## src/rtl/const_mult_pkg.sv

```systemverilog
// Shared widths, operand/result types and elaboration-time CSD recoding for the
// 2-bit signed constant multiplier.
package const_mult_pkg;

  localparam int BIT_WIDTH   = 2;
  localparam int COEFF_WIDTH = 8;
  localparam int OUT_WIDTH   = BIT_WIDTH + COEFF_WIDTH;

  typedef logic signed [BIT_WIDTH-1:0] operand_t;
  typedef logic signed [OUT_WIDTH-1:0] result_t;

  // Non-adjacent-form digit k of coeff: -1, 0 or +1. Peels digits from the LSB,
  // picking +/-1 on odd values so the remainder is divisible by 4.
  function automatic int csd_digit(input int coeff, input int k);
    int c;
    int d;
    c = coeff;
    d = 0;
    for (int i = 0; i <= k; i++) begin
      if ((c & 1) == 0) begin
        d = 0;
      end else if ((c & 3) == 1) begin
        d = 1;
      end else begin
        d = -1;
      end
      c = (c - d) >>> 1;
    end
    return d;
  endfunction

endpackage

```

## src/rtl/csd_shift_add.sv

```systemverilog
// Combinational shift-and-add network computing inp * COEFF from its CSD digits;
// zero latency, no flow control. Zero digits collapse to plain wires.
module csd_shift_add #(
  parameter int COEFF     = -73,
  parameter int OUT_WIDTH = const_mult_pkg::OUT_WIDTH
) (
  input  const_mult_pkg::operand_t     inp,
  output logic signed [OUT_WIDTH-1:0]  prod
);

  localparam int IN_W = $bits(const_mult_pkg::operand_t);

  logic signed [OUT_WIDTH-1:0] w_ext;
  logic signed [OUT_WIDTH-1:0] w_acc [0:OUT_WIDTH];

  assign w_ext    = {{(OUT_WIDTH-IN_W){inp[IN_W-1]}}, inp};
  assign w_acc[0] = '0;

  // Partial sums wrap modulo 2^OUT_WIDTH; the final sum always fits, so it is exact.
  for (genvar k = 0; k < OUT_WIDTH; k++) begin : g_digit
    localparam int D = const_mult_pkg::csd_digit(COEFF, k);
    if (D > 0) begin : g_pos
      assign w_acc[k+1] = w_acc[k] + (w_ext <<< k);
    end else if (D < 0) begin : g_neg
      assign w_acc[k+1] = w_acc[k] - (w_ext <<< k);
    end else begin : g_zero
      assign w_acc[k+1] = w_acc[k];
    end
  end

  assign prod = w_acc[OUT_WIDTH];

endmodule

```

## src/rtl/const_mult_int2b.sv

```systemverilog
// Registered signed constant multiplier, out = trunc(inp * COEFF); 1-cycle latency,
// throughput 1/cycle, no backpressure (in_valid only qualifies out_valid).
module const_mult_int2b
  import const_mult_pkg::*;
#(
  parameter int COEFF       = -73,
  parameter int APPROX_LSBS = 0
) (
  input  logic     clk,
  input  logic     rst,
  input  operand_t inp,
  input  logic     in_valid,
  output result_t  out,
  output logic     out_valid
);

  // Clears the approximated LSBs while keeping the sign bit intact.
  localparam result_t LSB_MASK = {OUT_WIDTH{1'b1}} << APPROX_LSBS;

  result_t w_prod;
  result_t w_trunc;
  result_t r_out;
  logic    r_out_valid;

  csd_shift_add #(
    .COEFF     (COEFF),
    .OUT_WIDTH (OUT_WIDTH)
  ) u_csd (
    .inp  (inp),
    .prod (w_prod)
  );

  assign w_trunc = w_prod & LSB_MASK;

  always_ff @(posedge clk) begin
    if (rst) begin
      r_out       <= '0;
      r_out_valid <= 1'b0;
    end else begin
      r_out       <= w_trunc;
      r_out_valid <= in_valid;
    end
  end

  assign out       = r_out;
  assign out_valid = r_out_valid;

endmodule

```

## config.mk

```make
export PLATFORM = ihp-sg13g2
export DESIGN_NAME = const_mult_int2b
export DESIGN_NICKNAME = d
export VERILOG_FILES = /design/src/rtl/const_mult_pkg.sv /design/src/rtl/csd_shift_add.sv /design/src/rtl/const_mult_int2b.sv
export SDC_FILE = /design/constraint.sdc
export NUM_CORES = 1
export LEC_CHECK = 0
export BUFFER_PORTS_ARGS = -buffer_cell sg13g2_buf_2
export CAP_MARGIN = 20
export CORE_AREA = 22 22 85 88
export CTS_CLUSTER_DIAMETER = 60
export DETAILED_ROUTE_END_ITERATION = 12
export DIE_AREA = 0 0 107 110
export HOLD_SLACK_MARGIN = 0.05
export SLEW_MARGIN = 20
export SYNTH_ARGS = -nofsm -noshare
export SYNTH_HDL_FRONTEND = slang
export SYNTH_SLANG_ARGS = --single-unit
export TNS_END_PERCENT = 5
```

## constraint.sdc

```tcl
create_clock -name clk -period 0.8 [get_ports clk]
set_input_delay 0.12 -clock clk [delete_from_list [all_inputs] [get_ports clk]]
set_output_delay 0.12 -clock clk [all_outputs]
set_load 0.02 [all_outputs]
```

Yosys cells after proc, flatten, opt, wreduce, memory -nomap -nowiden
Cells that the tools add are included.
{ "op_classes": {"n_addsub": 3} }
{ "op_table": {"columns": ["operator", "n"], "rows": [
  ["$sub 10x8->10", 1],
  ["$sub 3x5->6", 1],
  ["$sub 1x2->3 const A", 1]
]} }
{ "totals": {"output_inout_bits": 11, "inputBits": 5, "regBits": 11, "elab_cells": 5} }

Logic depth before layout (Yosys ltp)
{ "logic_depth": {"word_depth": 3, "mapped_depth": 2, "depth_no_buf": 2} }

Hierarchy
A second synthesis with hierarchy kept.
{ "unflattened": {"hier_cells": 34, "area_unflattened_um2": 811.0} }
{ "by_module_without_submodules": {"columns": ["module", "area_per_inst_um2", "cells_each", "seq_area_each_um2", "n_inst"], "rows": [
  ["const_mult_int2b", 727.6, 24, 538.9, 1],
  ["csd_shift_add", 83.5, 10, 0.0, 1]
]} }

Worst setup path after synthesis
No wires, ideal clock.
{ "synth_timing": {"path_type": "reg2out", "startpoint": "register r_out[5], in the netlist out[5]", "endpoint": "output out[5]", "path_stages_with_launch": 2, "slack_ps": 313, "path_buffers": 1, "arrival_time_ps": 367, "required_ps": 680, "cell_sequence": "dfrbpq_1 -> buf_1"} }
{ "synth_rtl": {"columns": ["element", "line", "text"], "rows": [
  ["start: declaration", "const_mult_int2b.sv:22", "result_t r_out;"],
  ["start signal: assignment", "const_mult_int2b.sv:40", "r_out <= w_trunc;"],
  ["end: declaration", "const_mult_int2b.sv:13", "output result_t out,"]
]} }
No word-level cell between the ends.

==> impl_metrics.env <==
export IMPL_synth_area_um2=357
export IMPL_core_area_um2=4040
export IMPL_placed_cells=31
export IMPL_hp_start="inp[1]"
export IMPL_ctsLongestPathBuffers=2
export IMPL_ios=16
export IMPL_metal4_length_um=0
export IMPL_start_kind="flop"
export IMPL_dr_total_vias=141
export IMPL_grt_max_degree=5
export IMPL_p_seq_share_pct=64.5
export IMPL_drive_above_1_share_pct=54.3
export IMPL_cts_tree="done"
export IMPL_swShare_pct=17.4
export IMPL_tns_ns=0
export IMPL_layout_cells_non_filler=35
export IMPL_synth_avg_cell_area_um2=19.9
export IMPL_cts_hold_buf=0
export IMPL_dr_wl_metal3_um=518
export IMPL_drt_pass1_iter_count=2
export IMPL_ys_seq_elements=5
export IMPL_cts_clk_slew_worst_paths_ns=0.04
export IMPL_fin_util_pct=12.7
export IMPL_grt_total_usage_pct=1.02
export IMPL_synth_comb_area_leader="simple AND/OR/NAND/NOR gates"
export IMPL_dieArea_um2=11800
export IMPL_drt_iter0_drc=14
export IMPL_grt_ovfl_total=0
export IMPL_synth_simple_area_share_pct=13.2
export IMPL_routed_wl_um=798
export IMPL_ys_seq_area_share_pct=68.5
export IMPL_io_buffers=15
export IMPL_slowest_stage="dfrbpq_1"
export IMPL_num_rows=17
export IMPL_diodes=0
export IMPL_syn_to_final_growth_pct=43.1
export IMPL_crit_path_start="out[5]"
export IMPL_status="complete, no violations"
export IMPL_fanout_violations=0
export IMPL_slew_headroom_pct=97.4
export IMPL_finalCriticalPeriod_ns=0.576
export IMPL_path_buf_inv=1
export IMPL_finalCritPeriodShare_pct=72.0
export IMPL_synth_warning_count=1
export IMPL_cts_setup_buffers=0
export IMPL_worstPathRequired_ns=0.68
export IMPL_routedWlPerCell_um=22.8
export IMPL_dieHeight_um=110
export IMPL_ant_nets=0
export IMPL_ys_types=8
export IMPL_path_cells="buf_2"
export IMPL_p_leak_nw=220
export IMPL_post_cts_resized=0
export IMPL_cts_root_buf="buf_2"
export IMPL_antenna_found_initial=0
export IMPL_timing_fmax_ghz=1.74
export IMPL_hold_path_class="input port to flop"
export IMPL_cap_violations=0
export IMPL_intPower_mw=0.454
export IMPL_synth_compound_area_share_pct=0
export IMPL_comb_power_share_pct=10.5
export IMPL_grt_pass1_vias=163
export IMPL_drv_slew=0
export IMPL_crit_type="flop to output pin"
export IMPL_rsz0062_at_grt="false"
export IMPL_synthCells=18
export IMPL_synth_xor_xnor_area_share_pct=4.06
export IMPL_arrival_ns=0.46
export IMPL_worstMarginPinSlew_ns=0.0643
export IMPL_initial_core_util_pct=8.85
export IMPL_p_per_area_nw_per_um2=1070
export IMPL_nNetsFinal=41
export IMPL_place_congestion=0.497
export IMPL_clock_power_share_pct=25.0
export IMPL_setup_viol=0
export IMPL_cts_sinks=5
export IMPL_slowest_delay_ns=0.20
export IMPL_crit_fanout=4
export IMPL_die_x_um=107
export IMPL_htreeDepth=1
export IMPL_cpLargestDelayFamily="flip-flops"
export IMPL_hold_viol=0
export IMPL_drt_vias_per_instance=4.03
export IMPL_p_sw_mw=0.0959
export IMPL_peakVddDrop_mv=0.623
export IMPL_wl_metal2_um=280
export IMPL_grt_pass1_wl_um=1070
export IMPL_synthMuxAreaShare_pct=0
export IMPL_worst_setup_path_end_kind="output pin"
export IMPL_drc=0
export IMPL_cts_made_buffers=3
export IMPL_nWellTaps=0
==> stage by stage <==
stage	hold slack, ns	instance area, um2	power (mW)	setup slack, ns
floorplan	0.173	386	0.391	0.313
global placement	0.254	479	0.416	0.299
detailed placement	0.262	479	0.417	0.294
CTS	0.110	512	0.555	0.215
global route	0.0984	512	0.577	0.177
finish	0.108	512	0.550	0.224
==> cells in the mapped netlist (all sizes together) <==
master	count	share of area, %
buf	6	12
dfrbpq	5	69
nor2b	3	8.6
and2	1	2.5
nor2	1	2.0
tiehi	1	2.0
xnor2	1	4.1
==> layout make-up <==
type,instances,area (um2)
Fill cell,316,3530
Timing Repair Buffer,15,136
Sequential cell,5,245
Multi-Input combinational cell,6,61.7
Clock inverter,1,5.44
Clock buffer,3,27.2
Tie cell,5,36.3
==> metal layers <==
metal | vias to the layer above | part of all wire [%] | track usage (%)
Metal3 | 0 | 65 | 2.13
Metal2 | 61 | 35 | 1.92
Metal1 | 80 | - | -
Metal5 | - | 0 | 0
Metal4 | 0 | 0 | 0
==> power by group through the flow <==
stage	clock network [mW]	registers [mW]	logic [mW]
after floorplan	0	0.365	0.0257
after global routing	0.160	0.355	0.0619
after global placement	0	0.358	0.0583
final	0.138	0.354	0.0576
after detailed placement	0	0.358	0.0588
after CTS	0.141	0.354	0.0589
==> cell usage in the layout, fill, tap and decap left out <==
master and count:
nor2b_1 2, buf_2 18, and2_1 1, nor2b_2 1
tiehi 5, xnor2_1 1, inv_1 1, dfrbpq_1 5
nor2_1 1
==> kinds of logic (layout without fill, tap and decap cells) <==
logic type / after synthesis / in the layout
xor gates and xnor gates: 1 / 1
DFF: 5 / 5
buffers and inverters: 6 / 19
and+or+nand+nor: 5 / 5
other: 1 / 5
==> path summary, 6_finish.rpt <==
kind	slack [ns]	endpoint	cells after the start
max	0.22	out[2]	1
min	0.11	out[5]	2
==> flip-flops by register name, summed over array words and instances (netlist names) <==
name / flops
out_valid: 1
out: 4
Power figures use the tool's default switching activity.
